Note: the PDK is modified. The flow below ran on IHP SG13G2 with a modified .lib file, in which the cells' delays, pin capacitances and power were randomly rescaled. The results are therefore not those of the original IHP SG13G2. The other PDK files (.lef, .gds, wire RC) are unchanged.

### src/rtl/ppm_pkg.sv
// Shared timing constants, state/order encodings and small offset helpers
// for the 4-PPM receive path.
package ppm_pkg;

    localparam logic [7:0] SYM_LEN   = 8'd128;
    localparam logic [7:0] PULSE_LEN = 8'd16;
    localparam logic [7:0] SLOT_LEN  = 8'd32;
    localparam logic [7:0] SOF_GAP   = 8'd80;
    localparam logic [7:0] EOF_OFS   = 8'd31;
    localparam logic [7:0] TOL       = 8'd4;
    localparam logic [4:0] MAX_BYTES = 5'd16;

    typedef enum logic [1:0] {
        ORD_IDLE,
        ORD_SOF,
        ORD_DATA,
        ORD_EOF
    } order_e;

    typedef enum logic [2:0] {
        ST_IDLE,
        ST_SOF1,
        ST_SOF_GAP,
        ST_SOF2,
        ST_ALIGN,
        ST_DATA,
        ST_EOF_CHK
    } state_e;

    function automatic logic near(input logic [7:0] v, input logic [7:0] c);
        logic [7:0] d;
        d = (v >= c) ? v - c : c - v;
        return d <= TOL;
    endfunction

    function automatic logic [7:0] slot_ofs(input logic [1:0] k);
        return PULSE_LEN + SLOT_LEN * {6'd0, k};
    endfunction

    function automatic logic [7:0] sat_inc(input logic [7:0] v);
        return (v == 8'hFF) ? v : v + 8'd1;
    endfunction

endpackage

### src/rtl/ppm_rx_edge.sv
// Receiver line front end: 2-FF synchronizer, edge detect and low-pulse
// width measurement.
module ppm_rx_edge
    import ppm_pkg::*;
(
    input  logic       clk_i,
    input  logic       rst_i,
    input  logic       rx_i,
    output logic       fall_o,
    output logic       rise_o,
    output logic       width_ok_o,
    output logic [7:0] width_o
);

    logic       sync1_q, sync2_q, prev_q;
    logic [7:0] width_q, width_d;

    assign fall_o = prev_q & ~sync2_q;
    assign rise_o = ~prev_q & sync2_q;

    // width_q equals the number of low cycles by the time the rise is seen
    always_comb begin
        width_d = width_q;
        if (fall_o)
            width_d = 8'd1;
        else if (!sync2_q)
            width_d = sat_inc(width_q);
    end

    assign width_ok_o = rise_o & near(width_q, PULSE_LEN);
    assign width_o    = width_q;

    always_ff @(posedge clk_i or posedge rst_i) begin
        if (rst_i) begin
            sync1_q <= 1'b1;
            sync2_q <= 1'b1;
            prev_q  <= 1'b1;
            width_q <= '0;
        end else begin
            sync1_q <= rx_i;
            sync2_q <= sync1_q;
            prev_q  <= sync2_q;
            width_q <= width_d;
        end
    end

endmodule

### src/rtl/ppm_decoder.sv
// 4-PPM frame decoder: SOF detection, symbol timebase recovery, byte
// reassembly (LSB pair first), EOF and framing-error reporting.
module ppm_decoder
    import ppm_pkg::*;
(
    input  logic       clk,
    input  logic       rst,
    input  logic       rx_in,
    output logic [7:0] rx_data,
    output logic       rx_valid,
    output logic       frame_start,
    output logic       frame_done,
    output logic       frame_err,
    output logic [4:0] byte_count,
    output logic       busy
);

    logic       fall, rise, width_ok;
    logic [7:0] width;

    ppm_rx_edge u_edge (
        .clk_i      (clk),
        .rst_i      (rst),
        .rx_i       (rx_in),
        .fall_o     (fall),
        .rise_o     (rise),
        .width_ok_o (width_ok),
        .width_o    (width)
    );

    state_e     state_q, state_d;
    logic [7:0] fc_q, fc_d, wc_q, wc_d;
    logic [1:0] si_q, si_d, sym_q, sym_d;
    logic       seen_q, seen_d;
    logic [7:0] shift_q, shift_d;
    logic [4:0] bcnt_q, bcnt_d;
    logic       busy_q, busy_d;
    logic [7:0] rdata_q, rdata_d;
    logic       rvalid_q, rvalid_d, fstart_q, fstart_d;
    logic       fdone_q, fdone_d, ferr_q, ferr_d;
    logic       err, hit;
    logic [1:0] hit_sym;

    always_comb begin
        state_d  = state_q;
        fc_d     = sat_inc(fc_q);
        wc_d     = sat_inc(wc_q);
        si_d     = si_q;
        sym_d    = sym_q;
        seen_d   = seen_q;
        shift_d  = shift_q;
        bcnt_d   = bcnt_q;
        busy_d   = busy_q;
        rdata_d  = rdata_q;
        rvalid_d = 1'b0;
        fstart_d = 1'b0;
        fdone_d  = 1'b0;
        ferr_d   = 1'b0;
        err      = 1'b0;
        hit      = 1'b0;
        hit_sym  = '0;

        for (int unsigned k = 0; k < 4; k++) begin
            if (near(wc_q, slot_ofs(2'(k)))) begin
                hit     = 1'b1;
                hit_sym = 2'(k);
            end
        end

        case (state_q)
            ST_IDLE: begin
                if (fall) begin
                    fc_d    = 8'd1;
                    state_d = ST_SOF1;
                end
            end
            ST_SOF1: begin
                if (rise)
                    state_d = width_ok ? ST_SOF_GAP : ST_IDLE;
                else if (fc_q > SOF_GAP + TOL)
                    state_d = ST_IDLE;
            end
            ST_SOF_GAP: begin
                if (fall)
                    state_d = near(fc_q, SOF_GAP) ? ST_SOF2 : ST_IDLE;
                else if (fc_q > SOF_GAP + TOL)
                    state_d = ST_IDLE;
            end
            ST_SOF2: begin
                if (rise) begin
                    if (width_ok) begin
                        fstart_d = 1'b1;
                        busy_d   = 1'b1;
                        bcnt_d   = '0;
                        si_d     = '0;
                        seen_d   = 1'b0;
                        shift_d  = '0;
                        state_d  = ST_ALIGN;
                    end else begin
                        state_d = ST_IDLE;
                    end
                end else if (fc_q >= SYM_LEN - 8'd1) begin
                    state_d = ST_IDLE;
                end
            end
            ST_ALIGN: begin
                if (rise && !width_ok)
                    err = 1'b1;
                else if (fc_q == SYM_LEN - 8'd1) begin
                    wc_d    = '0;
                    state_d = ST_DATA;
                end
            end
            ST_DATA: begin
                wc_d = (wc_q == SYM_LEN - 8'd1) ? '0 : wc_q + 8'd1;
                if (rise && !width_ok)
                    err = 1'b1;
                else if (fall) begin
                    if (seen_q)
                        err = 1'b1;
                    else if (hit) begin
                        seen_d = 1'b1;
                        sym_d  = hit_sym;
                    end else if (near(wc_q, EOF_OFS) && si_q == 2'd0)
                        state_d = ST_EOF_CHK;
                    else
                        err = 1'b1;
                end
                // window close: commit the symbol, emit on the 4th pair
                if (!err && state_d == ST_DATA && wc_q == SYM_LEN - 8'd1) begin
                    if (!seen_q)
                        err = 1'b1;
                    else begin
                        shift_d[{si_q, 1'b0} +: 2] = sym_q;
                        seen_d = 1'b0;
                        si_d   = si_q + 2'd1;
                        if (si_q == 2'd3) begin
                            if (bcnt_q == MAX_BYTES)
                                err = 1'b1;
                            else begin
                                rvalid_d = 1'b1;
                                rdata_d  = shift_d;
                                bcnt_d   = bcnt_q + 5'd1;
                            end
                        end
                    end
                end
            end
            ST_EOF_CHK: begin
                if (rise) begin
                    if (width_ok) begin
                        fdone_d = 1'b1;
                        busy_d  = 1'b0;
                        state_d = ST_IDLE;
                    end else begin
                        err = 1'b1;
                    end
                end else if (width > PULSE_LEN + TOL) begin
                    err = 1'b1;
                end
            end
            default: state_d = ST_IDLE;
        endcase

        if (err) begin
            state_d  = ST_IDLE;
            busy_d   = 1'b0;
            ferr_d   = 1'b1;
            rvalid_d = 1'b0;
        end
    end

    always_ff @(posedge clk or posedge rst) begin
        if (rst) begin
            state_q  <= ST_IDLE;
            fc_q     <= '1;
            wc_q     <= '1;
            si_q     <= '0;
            sym_q    <= '0;
            seen_q   <= 1'b0;
            shift_q  <= '0;
            bcnt_q   <= '0;
            busy_q   <= 1'b0;
            rdata_q  <= '0;
            rvalid_q <= 1'b0;
            fstart_q <= 1'b0;
            fdone_q  <= 1'b0;
            ferr_q   <= 1'b0;
        end else begin
            state_q  <= state_d;
            fc_q     <= fc_d;
            wc_q     <= wc_d;
            si_q     <= si_d;
            sym_q    <= sym_d;
            seen_q   <= seen_d;
            shift_q  <= shift_d;
            bcnt_q   <= bcnt_d;
            busy_q   <= busy_d;
            rdata_q  <= rdata_d;
            rvalid_q <= rvalid_d;
            fstart_q <= fstart_d;
            fdone_q  <= fdone_d;
            ferr_q   <= ferr_d;
        end
    end

    assign rx_data     = rdata_q;
    assign rx_valid    = rvalid_q;
    assign frame_start = fstart_q;
    assign frame_done  = fdone_q;
    assign frame_err   = ferr_q;
    assign byte_count  = bcnt_q;
    assign busy        = busy_q;

endmodule
### config.mk
export PLATFORM = ihp-sg13g2
export DESIGN_NAME = ppm_decoder
export DESIGN_NICKNAME = d
export VERILOG_FILES = /design/src/rtl/ppm_pkg.sv /design/src/rtl/ppm_rx_edge.sv /design/src/rtl/ppm_decoder.sv
export SDC_FILE = /design/constraint.sdc
export NUM_CORES = 1
export LEC_CHECK = 0
export BUFFER_PORTS_ARGS = -buffer_cell sg13g2_buf_2
export CAP_MARGIN = 40
export CELL_PAD_IN_SITES_DETAIL_PLACEMENT = 0
export CELL_PAD_IN_SITES_GLOBAL_PLACEMENT = 1
export CORE_MARGIN = 20
export CORE_UTILIZATION = 52
export CTS_CLUSTER_SIZE = 6
export DETAILED_ROUTE_END_ITERATION = 10
export GPL_TIMING_DRIVEN = 0
export LIB_FILES = /design/modified/sg13g2_stdcell_typ_1p20V_25C.lib
export MAX_ROUTING_LAYER = Metal4
export PLACE_DENSITY_LB_ADDON = 0.2
export SLEW_MARGIN = 20
export SYNTH_ARGS = -nofsm -noshare
export SYNTH_HDL_FRONTEND = slang
export SYNTH_SLANG_ARGS = --single-unit
### constraint.sdc
create_clock -name clk -period 5.1 [get_ports clk]
set_input_delay 1.02 -clock clk [delete_from_list [all_inputs] [get_ports clk]]
set_output_delay 1.02 -clock clk [all_outputs]
set_load 0.1 [all_outputs]
### ihp-sg13g2_excerpts/config.mk
# Some lines of ihp-sg13g2/config.mk
# The design's config.mk overrides what is set with ?=.
export DONT_USE_CELLS += \
sg13g2_lgcp_1 \
sg13g2_sighold \
sg13g2_slgcp_1 \
sg13g2_dfrbp_2
export IO_PLACER_V ?= Metal2
export IO_PLACER_H ?= Metal3
export MIN_ROUTING_LAYER    ?= Metal2
export MAX_ROUTING_LAYER    ?= Metal5
### ihp-sg13g2_excerpts/tech.lef
# Some lines of ihp-sg13g2/lef/sg13g2_tech.lef
LAYER Metal2
  TYPE ROUTING ;
  DIRECTION VERTICAL ;
  PITCH 0.48 ;
  WIDTH 0.20 ;
END Metal2
LAYER Metal3
  TYPE ROUTING ;
  DIRECTION HORIZONTAL ;
  PITCH 0.42 ;
  WIDTH 0.20 ;
END Metal3
LAYER Metal4
  TYPE ROUTING ;
  DIRECTION VERTICAL ;
  PITCH 0.48 ;
  WIDTH 0.20 ;
END Metal4
LAYER Metal5
  TYPE ROUTING ;
  DIRECTION HORIZONTAL ;
  PITCH 0.42 ;
  WIDTH 0.20 ;
END Metal5
# Some lines of ihp-sg13g2/lef/sg13g2_stdcell.lef
SITE CoreSite
  CLASS CORE ;
  SIZE 0.48 BY 3.78 ;
END CoreSite
### ihp-sg13g2_excerpts/setRC.tcl
# Some lines of ihp-sg13g2/setRC.tcl
# Resistance in kohm and capacitance in pF, per um of wire. Final timing uses extracted values instead.
set_layer_rc -layer Metal2 -resistance 2.53519E-03 -capacitance 1.69121E-04
set_layer_rc -layer Metal3 -resistance 1.54329E-03 -capacitance 1.82832E-04
set_layer_rc -layer Metal4 -resistance 6.31424E-04 -capacitance 1.66454E-04
set_layer_rc -layer Metal5 -resistance 6.84051E-04 -capacitance 8.57431E-05
set_wire_rc -signal -resistance 2.07259E-03 -capacitance 1.73072E-04
set_wire_rc -clock -resistance 2.48603E-03 -capacitance 1.44812E-04
### ihp-sg13g2_excerpts/modified/cells.lib
/* modified .lib: these are not the original PDK's values */
/* An excerpt, not the whole library; the values are the modified ones that the flow read. It holds,
   for a selection of cell families, the type with the most total area after synthesis of run 1. It
   also covers part of the worst setup path after synthesis of run 1. Some of that path's arcs have
   their delay table, with only the index points near the path's slews and loads. Where several
   tables fit an arc's edges, the slowest sets its delay; tables that set no delay on this path are
   left out. Further tables are examples, with their first few index points only. Everything else is
   left out. */
/* /design/modified/sg13g2_stdcell_typ_1p20V_25C.lib (modified) */
library (sg13g2_stdcell_typ_1p20V_25C) {
  delay_model : table_lookup;
  capacitive_load_unit (1,pf);
  leakage_power_unit : "1pW";
  time_unit : "1ns";
  voltage_unit : "1V";
  nom_voltage : 1.2;
  power_lut_template (POWER_7x7ds1) {
    variable_1 : input_transition_time;
    variable_2 : total_output_net_capacitance;
  }
  lu_table_template (TIMING_DELAY_7x7ds1) {
    variable_1 : input_net_transition;
    variable_2 : total_output_net_capacitance;
  }
  power_lut_template (passive_POWER_7x1ds1) {
    variable_1 : input_transition_time;
  }
  cell (sg13g2_a21oi_1) {
    area : 9.072;
    cell_leakage_power : 125.925;
    pin (Y) {
      direction : "output";
      function : "!((A1*A2)+B1)";
      timing () {
        related_pin : "A1";
        timing_sense : negative_unate;
        timing_type : combinational;
        cell_rise (TIMING_DELAY_7x7ds1) {
          index_1 ("0.0186, 0.0966, 0.174");
          index_2 ("0.001, 0.0234");
          values ( \
            "0.0647361, 0.24661", \
            "0.100254, 0.291404", \
            "0.119697, 0.329064" \
          );
        }
      }
    }
    pin (A1) {
      direction : "input";
      capacitance : 0.00298378;
    }
    pin (A2) {
      direction : "input";
      capacitance : 0.003019;
    }
    pin (B1) {
      direction : "input";
      capacitance : 0.00284951;
    }
  }
  cell (sg13g2_and2_1) {
    area : 9.072;
    cell_leakage_power : 229.809;
    pin (X) {
      direction : "output";
      function : "(A*B)";
      timing () {
        related_pin : "A";
        timing_sense : positive_unate;
        timing_type : combinational;
        cell_rise (TIMING_DELAY_7x7ds1) {
          index_1 ("0.0186, 0.0966");
          index_2 ("0.001, 0.0234, 0.039");
          values ( \
            "0.126628, 0.258007, 0.341479", \
            "0.188111, 0.321348, 0.404676" \
          );
        }
      }
    }
    pin (A) {
      direction : "input";
      capacitance : 0.00213575;
    }
    pin (B) {
      direction : "input";
      capacitance : 0.00213034;
    }
  }
  cell (sg13g2_buf_16) {
    area : 45.36;
    cell_leakage_power : 1357.68;
    pin (X) {
      direction : "output";
      function : "A";
      timing () {
        related_pin : "A";
        timing_sense : positive_unate;
        timing_type : combinational;
        cell_fall (TIMING_DELAY_7x7ds1) {
          index_1 ("0.0186, 0.0966");
          index_2 ("0.001, 0.3744, 0.624");
          values ( \
            "0.0921594, 0.189158, 0.241356", \
            "0.146229, 0.245116, 0.297186" \
          );
        }
      }
    }
    pin (A) {
      direction : "input";
      capacitance : 0.0150039;
    }
  }
  cell (sg13g2_dfrbpq_1) {
    area : 48.9888;
    cell_leakage_power : 469.675;
    pin (Q) {
      direction : "output";
      function : "IQ";
      timing () {
        related_pin : "CLK";
        timing_sense : non_unate;
        timing_type : rising_edge;
        cell_fall (TIMING_DELAY_7x7ds1) {
          index_1 ("0.0186, 0.0966");
          index_2 ("0.001, 0.0234, 0.039");
          values ( \
            "0.175885, 0.238395, 0.277853", \
            "0.218759, 0.281412, 0.321027" \
          );
        }
      }
    }
    pin (CLK) {
      direction : "input";
      capacitance : 0.00299125;
      internal_power () {
        rise_power (passive_POWER_7x1ds1) {
          index_1 ("0.0186, 0.0966, 0.174");
          values ( \
            "0.00850604, 0.00820859, 0.00822891" \
          );
        }
      }
    }
    pin (D) {
      direction : "input";
      capacitance : 0.00153319;
    }
    pin (RESET_B) {
      direction : "input";
      capacitance : 0.00549359;
    }
    ff (IQ,IQN) {
      clear : "RESET_B'";
      clocked_on : "CLK";
      next_state : "D";
    }
  }
  cell (sg13g2_inv_1) {
    area : 5.4432;
    cell_leakage_power : 61.7431;
    pin (Y) {
      direction : "output";
      function : "!(A)";
      timing () {
        related_pin : "A";
        timing_sense : negative_unate;
        timing_type : combinational;
        cell_rise (TIMING_DELAY_7x7ds1) {
          index_1 ("0.0186, 0.0966");
          index_2 ("0.001, 0.0234");
          values ( \
            "0.0252946, 0.104423", \
            "0.0489951, 0.156676" \
          );
        }
      }
    }
    pin (A) {
      direction : "input";
      capacitance : 0.00240866;
    }
  }
  cell (sg13g2_mux2_1) {
    area : 18.144;
    cell_leakage_power : 389.216;
    pin (X) {
      direction : "output";
      function : "(!S*A0)+(S*A1)";
      timing () {
        related_pin : "A0";
        timing_sense : positive_unate;
        timing_type : combinational;
        cell_rise (TIMING_DELAY_7x7ds1) {
          index_1 ("0.0186, 0.0966");
          index_2 ("0.001, 0.0234");
          values ( \
            "0.150859, 0.28571", \
            "0.218673, 0.354159" \
          );
        }
      }
    }
    pin (A0) {
      direction : "input";
      capacitance : 0.00314202;
    }
    pin (A1) {
      direction : "input";
      capacitance : 0.00325961;
    }
    pin (S) {
      direction : "input";
      capacitance : 0.00570685;
    }
  }
  cell (sg13g2_nand2_1) {
    area : 7.2576;
    cell_leakage_power : 116.994;
    pin (Y) {
      direction : "output";
      function : "!(A*B)";
    }
    pin (A) {
      direction : "input";
      capacitance : 0.00354969;
    }
    pin (B) {
      direction : "input";
      capacitance : 0.00366309;
    }
  }
  cell (sg13g2_nand4_1) {
    area : 10.8864;
    pin (Y) {
      direction : "output";
      function : "!(A*B*C*D)";
      timing () {
        related_pin : "B";
        timing_sense : negative_unate;
        timing_type : combinational;
        cell_fall (TIMING_DELAY_7x7ds1) {
          index_1 ("0.0186, 0.0966, 0.174");
          index_2 ("0.001, 0.0234, 0.039");
          values ( \
            "0.128914, 0.451048, 0.672473", \
            "0.175759, 0.509017, 0.731528", \
            "0.20912, 0.563987, 0.788134" \
          );
        }
      }
    }
    pin (A) {
      direction : "input";
      capacitance : 0.00353137;
    }
    pin (B) {
      direction : "input";
      capacitance : 0.00370272;
    }
    pin (C) {
      direction : "input";
      capacitance : 0.00372576;
    }
    pin (D) {
      direction : "input";
      capacitance : 0.00368919;
    }
  }
  cell (sg13g2_nor2_1) {
    area : 7.2576;
    cell_leakage_power : 155.067;
    pin (Y) {
      direction : "output";
      function : "!(A+B)";
      timing () {
        related_pin : "B";
        timing_sense : negative_unate;
        timing_type : combinational;
        cell_rise (TIMING_DELAY_7x7ds1) {
          index_1 ("0.174, 0.3294");
          index_2 ("0.001, 0.0234");
          values ( \
            "0.0947034, 0.316842", \
            "0.117299, 0.39512" \
          );
        }
      }
      internal_power () {
        related_pin : "B";
        rise_power (POWER_7x7ds1) {
          index_1 ("0.0186, 0.0966, 0.174");
          index_2 ("0.001, 0.0234");
          values ( \
            "0.00197527, 0.00234472", \
            "0.0019015, 0.00212074", \
            "0.00203776, 0.00210118" \
          );
        }
      }
    }
    pin (A) {
      direction : "input";
      capacitance : 0.00380085;
    }
    pin (B) {
      direction : "input";
      capacitance : 0.00364882;
    }
  }
  cell (sg13g2_o21ai_1) {
    area : 9.072;
    cell_leakage_power : 203.89;
    pin (Y) {
      direction : "output";
      function : "!((A1+A2)*B1)";
      timing () {
        related_pin : "A1";
        timing_sense : negative_unate;
        timing_type : combinational;
        cell_rise (TIMING_DELAY_7x7ds1) {
          index_1 ("0.0186, 0.0966");
          index_2 ("0.001, 0.0234");
          values ( \
            "0.082215, 0.275061", \
            "0.117278, 0.314919" \
          );
        }
      }
      internal_power () {
        related_pin : "B1";
        rise_power (POWER_7x7ds1) {
          index_1 ("0.0186, 0.0966");
          index_2 ("0.001, 0.0234, 0.039");
          values ( \
            "0.000845809, 0.0011023, 0.00109849", \
            "0.000769212, 0.00098442, 0.00100388" \
          );
        }
      }
    }
    pin (A1) {
      direction : "input";
      capacitance : 0.00380985;
    }
    pin (A2) {
      direction : "input";
      capacitance : 0.00377488;
    }
    pin (B1) {
      direction : "input";
      capacitance : 0.00362688;
    }
  }
  cell (sg13g2_or2_1) {
    area : 9.072;
    cell_leakage_power : 209.109;
    pin (X) {
      direction : "output";
      function : "(A+B)";
      timing () {
        related_pin : "B";
        timing_sense : positive_unate;
        timing_type : combinational;
        cell_fall (TIMING_DELAY_7x7ds1) {
          index_1 ("0.0966, 0.174");
          index_2 ("0.001, 0.0234, 0.039");
          values ( \
            "0.180505, 0.28094, 0.336297", \
            "0.215187, 0.31794, 0.373654" \
          );
        }
      }
    }
    pin (A) {
      direction : "input";
      capacitance : 0.00204906;
    }
    pin (B) {
      direction : "input";
      capacitance : 0.00190661;
    }
  }
  cell (sg13g2_xor2_1) {
    area : 14.5152;
    cell_leakage_power : 184.817;
    pin (X) {
      direction : "output";
      function : "(A^B)";
      timing () {
        related_pin : "B";
        timing_sense : positive_unate;
        timing_type : combinational;
        when : "!A";
        cell_fall (TIMING_DELAY_7x7ds1) {
          index_1 ("0.0966, 0.174, 0.3294, 0.6408");
          index_2 ("0.001, 0.0234, 0.039");
          values ( \
            "0.196311, 0.305434, 0.367545", \
            "0.233508, 0.345377, 0.408231", \
            "0.286242, 0.403571, 0.466545", \
            "0.35571, 0.484974, 0.549208" \
          );
        }
      }
    }
    pin (A) {
      direction : "input";
      capacitance : 0.00723904;
    }
    pin (B) {
      direction : "input";
      capacitance : 0.00647087;
    }
  }
}
The following results are with the modified .lib, not the original.
======== Word level (Yosys, flattened, before mapping) ========
Cells that the tools add are included.
storage, ports and cells
  flip-flop bits (word level) ............. 61
  output and inout bits ................... 18
  input bits .............................. 3
  logic and storage cells ................. 216
cells by class
  order comparisons ....................... 17
  reductions and logical operators ........ 18
  eq/ne operators ......................... 30
  bitwise logic cells ..................... 8
  mux-type cells .......................... 103
  shift-type cells ........................ 2
  add/sub/neg operators ................... 20
operators with widths
  kind                                                  number
  2-to-1 mux 8 bit                                      21
  <= comparator 8 x 3 -> 1 bit (second input constant)  7
  2-to-1 mux 3 bit                                      18
  2-to-1 mux 1 bit                                      41
  >= comparator 8 x 7 -> 1 bit (second input constant)  4
  case mux 8 bit (2 select lines)                       2
  2-to-1 mux 5 bit                                      6
  adder 8 x 1 -> 8 bit (second input constant)          3
  equality test 8 bit (second input constant)           3
  >= comparator 8 x 5 -> 1 bit (second input constant)  3
  subtractor 5 x 8 -> 8 bit (first input constant)      3
  subtractor 7 x 8 -> 8 bit (first input constant)      3
  subtractor 8 x 5 -> 8 bit (second input constant)     3
  subtractor 8 x 7 -> 8 bit (second input constant)     3
  inequality test 3 bit (second input constant)         7
  case mux 3 bit (7 select lines)                       1
  AND reduction 5 bit                                   4
  equality test 8 x 7 -> 1 bit (second input constant)  2
  2-to-1 mux 2 bit                                      8
  inequality test 2 bit (second input constant)         8
  equality test 3 bit (second input constant)           4
  case mux 5 bit (2 select lines)                       1
  bitwise mux 8 bit                                     1
  >= comparator 8 x 6 -> 1 bit (second input constant)  1
  other kinds (29)                                      41

======== Logic depth before layout (Yosys ltp) ========
Gate-level depths: netlist of run 1.
  depth in word-level cells ............... 19
  gate-level depth with buffers ........... 10
  depth with buffers taken out ............ 7

======== Modules after synthesis ========
A second synthesis of run 1 with hierarchy kept.
unflattened totals
  cell total of the unflattened synthesis .. 377
  area, all modules ....................... 6117.9 um2
by module, submodules not included
  module       instances  area each (um2)  seq. area each (um2)  cells each
  ppm_decoder  1          5083.8           2449.4                309
  ppm_rx_edge  1          1034.1           538.9                 68

======== Least setup slack after synthesis of run 1 ========
OpenSTA, ideal clock, no wires.
  kind .................................... register to register
  start ................................... register state_q[1]
  end ..................................... register bcnt_q[4], in the netlist byte_count[4]
  arrival time ............................ 2.352 ns
  buffers on the path ..................... 3
  stages on the path, launching flop included .. 11
  path slack .............................. 2.594 ns
  setup time .............................. 0.155 ns
  data required time ...................... 4.945 ns
  path through ............................ dfrbpq_1 -> buf_16 -> nand2b_2 -> or2_1 -> buf_8 -> or4_1 -> nor3_2 -> buf_8 -> nand4_1 -> xor2_1 -> nor2_1
on the way
  longest elaborated chain between the ends .. 11
  elaborated cells between the ends (all ways) .. 20
  those cells by class .................... eq/ne: 9; mux: 7; reduce/logical: 4
RTL lines
  element                          line                text
  from (decl)                      ppm_decoder.sv:31   state_e state_q, state_d;
  from (signal assigned)           ppm_decoder.sv:190  state_q <= state_d;
  2-to-1 mux 3 bit                 ppm_decoder.sv:124  end else if (near(wc_q, EOF_OFS) && si_q == 2'd0)
  2-to-1 mux 3 bit                 ppm_decoder.sv:121  else if (hit) begin
  2-to-1 mux 3 bit                 ppm_decoder.sv:119  if (seen_q)
  2-to-1 mux 3 bit                 ppm_decoder.sv:118  else if (fall) begin
  2-to-1 mux 3 bit                 ppm_decoder.sv:116  if (rise && !width_ok)
  2-to-1 mux 3 bit                 ppm_decoder.sv:70   case (state_q)
  equality test 3 bit              ppm_decoder.sv:130  if (!err && state_d == ST_DATA && wc_q == SYM_LEN - 8'd1) begin
  logical AND 1 bit (2 in a row)   ppm_decoder.sv:130
  inequality test 2 bit (no line)  n/a
  AND reduction 7 bit (no line)    n/a
  to (signal assigned)             ppm_decoder.sv:197  bcnt_q <= bcnt_d;
  to (decl)                        ppm_decoder.sv:36   logic [4:0] bcnt_q, bcnt_d;
Parallel ways exist; a longest one is shown, timed or not. The select of a mux whose other input is x is not followed.
A chain may end at the register's enable or synchronous reset.

======== Worst setup path in the final report of run 1 ========
  start ................................... register state_q[1]
  end ..................................... register bcnt_q[2], in the netlist byte_count[2]
Same word-level chain as after synthesis.

======== Cells and area after synthesis of run 1, for the excerpt's cell types ========
cells by type
  cell type                      number  total area (um2)
  dfrbpq_1                       59      2890.3
  o21ai_1                        52      471.7
  nor2_1                         36      261.3
  a21oi_1                        28      254.0
  nand2_1                        33      239.5
  buf_16                         4       181.4
  mux2_1                         6       108.9
  xor2_1                         7       101.6
  nand4_1                        9       98.0
  inv_1                          13      70.8
  and2_1                         7       63.5
  or2_1                          7       63.5
  types not in the excerpt (24)  106     1181.0
  all cells                      367     5985.6

======== Slew, load and delay along the worst setup path after synthesis of run 1 ========
OpenSTA, ideal clock, no wires.
start of the path
  kind .................................... register to register
  clock arrival at the launching flip-flop .. 0.0000 ns
arc by arc
  cell type  arc       edge in and out  input slew (ns)  load capacitance (pF)  arc delay (ns)
  dfrbpq_1   CLK -> Q  rise -> fall     0.0000           0.0148                 0.2040
  buf_16     A -> X    fall -> fall     0.0615           0.0335                 0.1304
  nand2b_2   A_N -> Y  fall -> fall     0.0346           0.0156                 0.2266
  or2_1      B -> X    fall -> fall     0.1156           0.0074                 0.2180
  buf_8      A -> X    fall -> fall     0.0652           0.0159                 0.1322
  or4_1      C -> X    fall -> fall     0.0339           0.0140                 0.3388
  nor3_2     B -> Y    fall -> rise     0.1185           0.0218                 0.2548
  buf_8      A -> X    rise -> rise     0.2449           0.0324                 0.2156
  nand4_1    B -> Y    rise -> fall     0.0578           0.0064                 0.2310
  xor2_1     B -> X    fall -> fall     0.3285           0.0036                 0.2993
  nor2_1     B -> Y    fall -> rise     0.1801           0.0015                 0.1008
end of the path
  arrival time ............................ 2.3515 ns
  data required time ...................... 4.9452 ns
  path slack .............................. 2.5936 ns

The following results are with the modified .lib, not the original.
==> impl_metrics.json, run 1 <==
{
  "crit_path_cell_trace": "buf_16 -> buf_1 -> nand2b_2 -> or2_1 -> buf_8 -> or4_1 -> nor3_2 -> buf_8 -> buf_1 -> nand3_1 -> nand3b_1 -> o21ai_1",
  "finalSetupViolations": 0,
  "route.metal3.wl_um": 4250,
  "synth_seq_area_share_pct": 48.3,
  "path_clk_slew_ns": 0.05,
  "finalMaxSlewViolations": 0,
  "area_growth_syn_to_layout_pct": 13.2,
  "drt-pass1-iter-count": 4,
  "grtUsageTotal_pct": 9.17,
  "power.leakage_nw": 400,
  "fin_tns_setup_ns": 0,
  "violations": "fanout limit",
  "syn_nets": 370,
  "register_area_sq_um": 2890,
  "worst_slack_ns": 1.82,
  "worstPathArrival_ns": 3.63,
  "ys_ff_latch": 59,
  "drive_above_1_share_pct": 14.5,
  "fin_crit_ns": 3.28,
  "die_area_sq_um": 21700,
  "grt_max_degree": 17,
  "die_x_um": 147,
  "use_metal4_pct": 0.193,
  "port_buffers": 20,
  "power_frac_clock_pct": 27.8,
  "cp_top_family": "simple AND/OR/NAND/NOR gates",
  "fin_skew_ns": 0.00623,
  "grt_first_pass_wirelength_um": 16200,
  "postSynthCellCount": 367,
  "ctsHoldBuffers": 0,
  "wl_um": 9860,
  "cts-root-buf": "buf_4",
  "cpPeakStageDelay_ns": 0.38,
  "num_rows": 27,
  "max_cap_viol_count": 0,
  "yosys_warnings": 1,
  "overflow": 0,
  "initial_core_util_pct": 54.8,
  "drtIter0Drc": 197,
  "intPower_uw": 876,
  "ctsResizeCount": 0,
  "cts-htree-levels": 4,
  "drv_fanout": 1,
  "p_sw_uw": 341,
  "ys_types": 36,
  "die_h_um": 147,
  "wl_metal2_um": 5370,
  "dpl_cell_area_sq_um": 6310,
  "antenna_found_initial": 0,
  "worstPathRequired_ns": 5.46,
  "fin_crit_sh_pct": 64.2,
  "crit_type": "register to register",
  "taps": 0,
  "drcViolationCount": 0,
  "max_freq_mhz": 305,
  "clock-sinks": 59,
  "p_seq_share_pct": 48.6,
  "syn_area_sq_um": 5990,
  "tightest_slew_ns": 0.700,
  "metal3_usage_pct": 9.96,
  "metal4WireLength_um": 237,
  "clk_path_buf_depth": 2,
  "insertion_delay_ns": 0.50,
  "ir_drop_mv": 1.55,
  "finalHoldViolations": 0,
  "cp-end-kind": "register",
  "use_metal2_pct": 17.1,
  "num-fill-cells": 569,
  "cts_buffers": 17,
  "cts_setup_buffers": 0,
  "place_ws_ns": 1.86,
  "antenna_cells": 0,
  "ys.flop_type": "dfrbpq_1",
  "hold_class": "register to register",
  "io_pins": 21,
  "busiest_layer": "Metal2",
  "power.total_mw": 1.22,
  "critPathLaunchType": "register",
  "ant_nets": 0,
  "multiInputGateArea_sq_um": 2590,
  "final_area_sq_um": 6780,
  "viasPerCell": 6.44,
  "num_vias": 2761,
  "place.gp.congestion": 0.582,
  "critPathMaxFanout": 8,
  "wire_per_inst_um": 23.0,
  "grt_pass1_vias": 2699,
  "combPwrFrac_pct": 23.6,
  "rsz0062_at_grt": "false",
  "cts_tree": "done",
  "p_per_area_nw_per_um2": 180,
  "sw_frac_of_total_pct": 28.0,
  "timing.hold.ws_ns": 0.231,
  "hpwl_um": 7200,
  "slowest_stage": "nand2b_2",
  "outcome": "finished with violations",
  "core_sq_um": 10900,
  "fin_nets": 429,
  "slew_headroom_pct": 72.1,
  "cp_num_buf_inv": 5,
  "syn_avg_cell_area_sq_um": 16.3
}
==> sequential cells by signal, summed over array words and instances, names as in the netlist <==
name,flops
si_q,2
frame_start,1
rx_valid,1
shift_q,6
u_edge.prev_q,1
byte_count,5
rx_data,8
state_q,3
busy,1
u_edge.sync1_q,1
frame_done,1
u_edge.width_o,8
fc_q,8
u_edge.sync2_q,1
seen_q,1
frame_err,1
wc_q,8
sym_q,2
==> area by class of cell <==
type	count	area share (%)
flip-flops and latches	59	42.7
inverters	14	1.15
repair buffers	40	4.82
plain buffers	23	6.24
clock buffers	22	6.85
multi-input cells	271	38.3
==> kinds of logic after synthesis <==
| group | after synthesis | synth area share [%] |
|---|---|---|
| compound gates | 91 | 14.4 |
| buf+inv | 37 | 8.37 |
| xor+xnor | 13 | 3.15 |
| mux | 6 | 1.82 |
| simple gates | 161 | 24.0 |
| flops | 59 | 48.3 |
==> cells in the final DEF (no fill, tap or decap), drive strengths merged <==
cell and n:
buf 85, dfrbpq 59, o21ai 52, nor2 37, nand2 34, a21oi 28
nand3 15, nand2b 15, inv 14, nor3 13, nand4 9, nor2b 9
or2 8, and2 7, xor2 7, xnor2 6, mux2 6, a21o 5
nor4 5, a22oi 4, nand3b 3, or4 2, a221oi 2, and4 2
and3 1, or3 1
==> worst paths after layout <==
kind / start / end / slack [ns] / cells after the start
worst max register to register: state_q[1] / byte_count[2] / 1.82 / 12
worst min-delay path: u_edge.sync1_q / u_edge.sync2_q / 0.23 / 0
worst min register to register: u_edge.sync1_q / u_edge.sync2_q / 0.23 / 0
worst max-delay path: state_q[1] / byte_count[2] / 1.82 / 12
max in group asynchronous: rst / rx_data[7] / 2.87 / 6
min in group asynchronous: rst / fc_q[6] / 1.25 / 4
==> worst register-to-register path, stage delays in order, from the launching register on <==
cell      delay (ns)
dfrbpq_1        0.23
buf_16          0.13
buf_1           0.22
nand2b_2        0.38
or2_1           0.24
buf_8           0.14
or4_1           0.38
nor3_2          0.29
buf_8           0.21
buf_1           0.27
nand3_1         0.36
nand3b_1        0.20
o21ai_1         0.09
==> through the flow <==
stage	std cells	utilization, %
finish	429	62.0
global route	429	62.0
CTS	429	62.0
detailed placement	407	57.8
global placement	387	56.5
floorplan	367	-
==> cell usage after synthesis, types with 3 or more instances <==
| master | n | area, sq um |
|---|---|---|
| inv_1 | 13 | 70.8 |
| nand3_1 | 15 | 136 |
| nand2b_1 | 13 | 118 |
| buf_8 | 5 | 118 |
| xor2_1 | 7 | 102 |
| nand2_1 | 33 | 240 |
| and2_1 | 7 | 63.5 |
| nor3_1 | 12 | 109 |
| nor4_1 | 4 | 43.5 |
| dfrbpq_1 | 59 | 2890 |
| buf_1 | 11 | 79.8 |
| mux2_1 | 6 | 109 |
| o21ai_1 | 52 | 472 |
| nand3b_1 | 3 | 38.1 |
| nand4_1 | 9 | 98.0 |
| or2_1 | 7 | 63.5 |
| buf_16 | 4 | 181 |
| a21oi_1 | 28 | 254 |
| nor2_1 | 36 | 261 |
| xnor2_1 | 6 | 87.1 |
| nor2b_1 | 9 | 81.6 |
| buf_4 | 3 | 43.5 |
| a22oi_1 | 4 | 43.4 |
| a21o_1 | 5 | 63.5 |
==> routing by layer <==
metal | share of wire (%) | vias up
Metal1 | - | 1433
Metal2 | 54 | 1271
Metal3 | 43 | 57
Metal4 | 2.4 | 0
Metal5 | 0 | -
==> power groups by stage <==
stage,registers [mW],logic [mW],clock network (mW)
finish,0.592,0.287,0.339
global route,0.597,0.318,0.366
CTS,0.592,0.286,0.346
detailed placement,0.599,0.283,0
global placement,0.599,0.273,0
floorplan,0.596,0.231,0
Power figures use the tool's default switching activity.
==> inputs of run 2 (changes only) <==
- CORE_UTILIZATION: 52 -> 44
- clock period: 5.1 -> 3 ns (I/O delays scaled with it)
The following results are with the modified .lib, not the original.
==> impl_metrics.json, run 2 (synthesis results as in run 1) <==
{
  "clk_path_buf_depth": 2,
  "viasPerCell": 6.24,
  "fin_crit_ns": 2.82,
  "drcViolationCount": 0,
  "drv_fanout": 1,
  "wire_per_inst_um": 23.6,
  "fin_tns_setup_ns": 0,
  "slew_headroom_pct": 71.8,
  "num-fill-cells": 752,
  "place.gp.congestion": 0.570,
  "die_h_um": 157,
  "path_clk_slew_ns": 0.05,
  "final_area_sq_um": 6840,
  "wl_metal2_um": 5350,
  "timing.hold.ws_ns": 0.227,
  "num_vias": 2714,
  "cts-htree-levels": 4,
  "area_growth_syn_to_layout_pct": 14.2,
  "max_freq_mhz": 355,
  "final_cell_mix": "59 x dfrbpq_1, 52 x o21ai_1, 36 x nor2_1, 32 x buf_1, 32 x nand2_1",
  "grt_first_pass_wirelength_um": 16700,
  "hold_class": "register to register",
  "sw_frac_of_total_pct": 27.9,
  "drt-pass1-iter-count": 4,
  "port_buffers": 20,
  "tightest_slew_ns": 0.708,
  "insertion_delay_ns": 0.49,
  "grt_max_degree": 17,
  "hpwl_um": 7500,
  "outcome": "finished with violations",
  "io_pins": 21,
  "finalSetupViolations": 0,
  "power_frac_clock_pct": 27.8,
  "p_sw_uw": 577,
  "rsz0062_at_grt": "false",
  "dpl_cell_area_sq_um": 6310,
  "grt_pass1_vias": 2842,
  "cts-root-buf": "buf_4",
  "worstPathArrival_ns": 3.17,
  "initial_core_util_pct": 45.4,
  "route.metal3.wl_um": 4770,
  "intPower_mw": 1.49,
  "ant_nets": 0,
  "num_rows": 30,
  "power.leakage_nw": 586,
  "antenna_found_initial": 0,
  "taps": 0,
  "ir_drop_mv": 3.08,
  "crit_type": "register to register",
  "cts_buffers": 17,
  "p_per_area_nw_per_um2": 303,
  "max_cap_viol_count": 0,
  "grtUsageTotal_pct": 8.36,
  "clock-sinks": 59,
  "combPwrFrac_pct": 23.6,
  "cts_tree": "done",
  "crit_path_cell_trace": "buf_16 -> buf_2 -> nand2b_2 -> or2_1 -> buf_8 -> or4_1 -> nor3_2 -> buf_8 -> buf_2 -> nand3_1 -> nand3b_1 -> o21ai_1",
  "cpPeakStageDelay_ns": 0.41,
  "violations": "fanout limit",
  "antenna_cells": 0,
  "register_area_sq_um": 2890,
  "finalMaxSlewViolations": 0,
  "multiInputGateArea_sq_um": 2600,
  "die_x_um": 157,
  "core_sq_um": 13200,
  "p_seq_share_pct": 48.6,
  "critPathLaunchType": "register",
  "cp-end-kind": "register",
  "critPathMaxFanout": 8,
  "fin_nets": 435,
  "fin_crit_sh_pct": 94.0,
  "layout_commonest_cell": "dfrbpq_1",
  "drive_above_1_share_pct": 15.9,
  "fin_skew_ns": 0.00542,
  "wl_um": 10200,
  "drtIter0Drc": 123,
  "slowest_stage": "or4_1",
  "finalHoldViolations": 0,
  "metal4WireLength_um": 130,
  "ctsHoldBuffers": 0,
  "overflow": 0,
  "worstPathRequired_ns": 3.35,
  "die_area_sq_um": 24500
}
[run 2: cell types whose count changed in the layout (fill, tap and decap cells not counted)]
cell	previous run	this run
buf_1	31	32
buf_2	20	25
nand2_1	33	32
nand2_2	1	2
nand2b_1	13	12
nand2b_2	2	3
[run 2: timing repair]
action | in CTS | in global routing
pin swaps | 4 | 3
resized for setup | 1 | 5
endpoints found under the setup margin | 16 | 17
setup buffers | 4 | 2
[run 2: through the flow]
stage	setup slack (ns)	total power, mW	utilization [%]	cells
final	0.179	2.07	51.9	435
after global routing	0.00605	2.18	51.9	435
after floorplan	0.494	1.41	-	367
after detailed placement	-0.276	1.50	47.9	407
after global placement	0.154	1.49	46.8	387
after CTS	0.00185	2.09	51.7	433
[run 2: area by class of cell]
type / count / share of cell area, %
plain buffers: 23 / 6.18
clock buffers: 22 / 6.79
inverters: 14 / 1.14
multi-input cells: 271 / 38.1
flip-flops and latches: 59 / 42.3
repair buffers: 46 / 5.55
[run 2: power groups by stage]
stage               Sequential, mW  Combinational [mW]  Clock [mW]
global route                  1.01               0.540       0.628
floorplan                     1.01               0.393           0
global placement              1.02               0.469           0
CTS                           1.01               0.487       0.593
detailed placement            1.02               0.482           0
finish                        1.01               0.489       0.576
[run 2: worst paths after layout]
check                               start             end  slack, ns  depth (start not counted)
min in group asynchronous             rst         wc_q[7]       0.66                          3
hold reg to reg            u_edge.sync1_q  u_edge.sync2_q       0.23                          0
hold / removal             u_edge.sync1_q  u_edge.sync2_q       0.23                          0
max in group asynchronous             rst         fc_q[4]       1.44                          5
setup / recovery               state_q[1]   byte_count[3]       0.18                         12
setup reg to reg               state_q[1]   byte_count[3]       0.18                         12
[run 2: worst max-delay path: cells and delay by family (launching register included)]
family	cells	cell delay, ns
buffers and inverters	5	0.82
DFF	1	0.24
and+or+nand+nor	6	1.54
AOI/OAI and AO/OA	1	0.08
[run 2: metal layers]
layer   GRT usage (%)  vias up  part of all wire, %
Metal1              -     1445                    -
Metal2           14.2     1226                   52
Metal3           10.3       43                   47
Metal4              0        0                  1.3
Metal5              -        -                    0
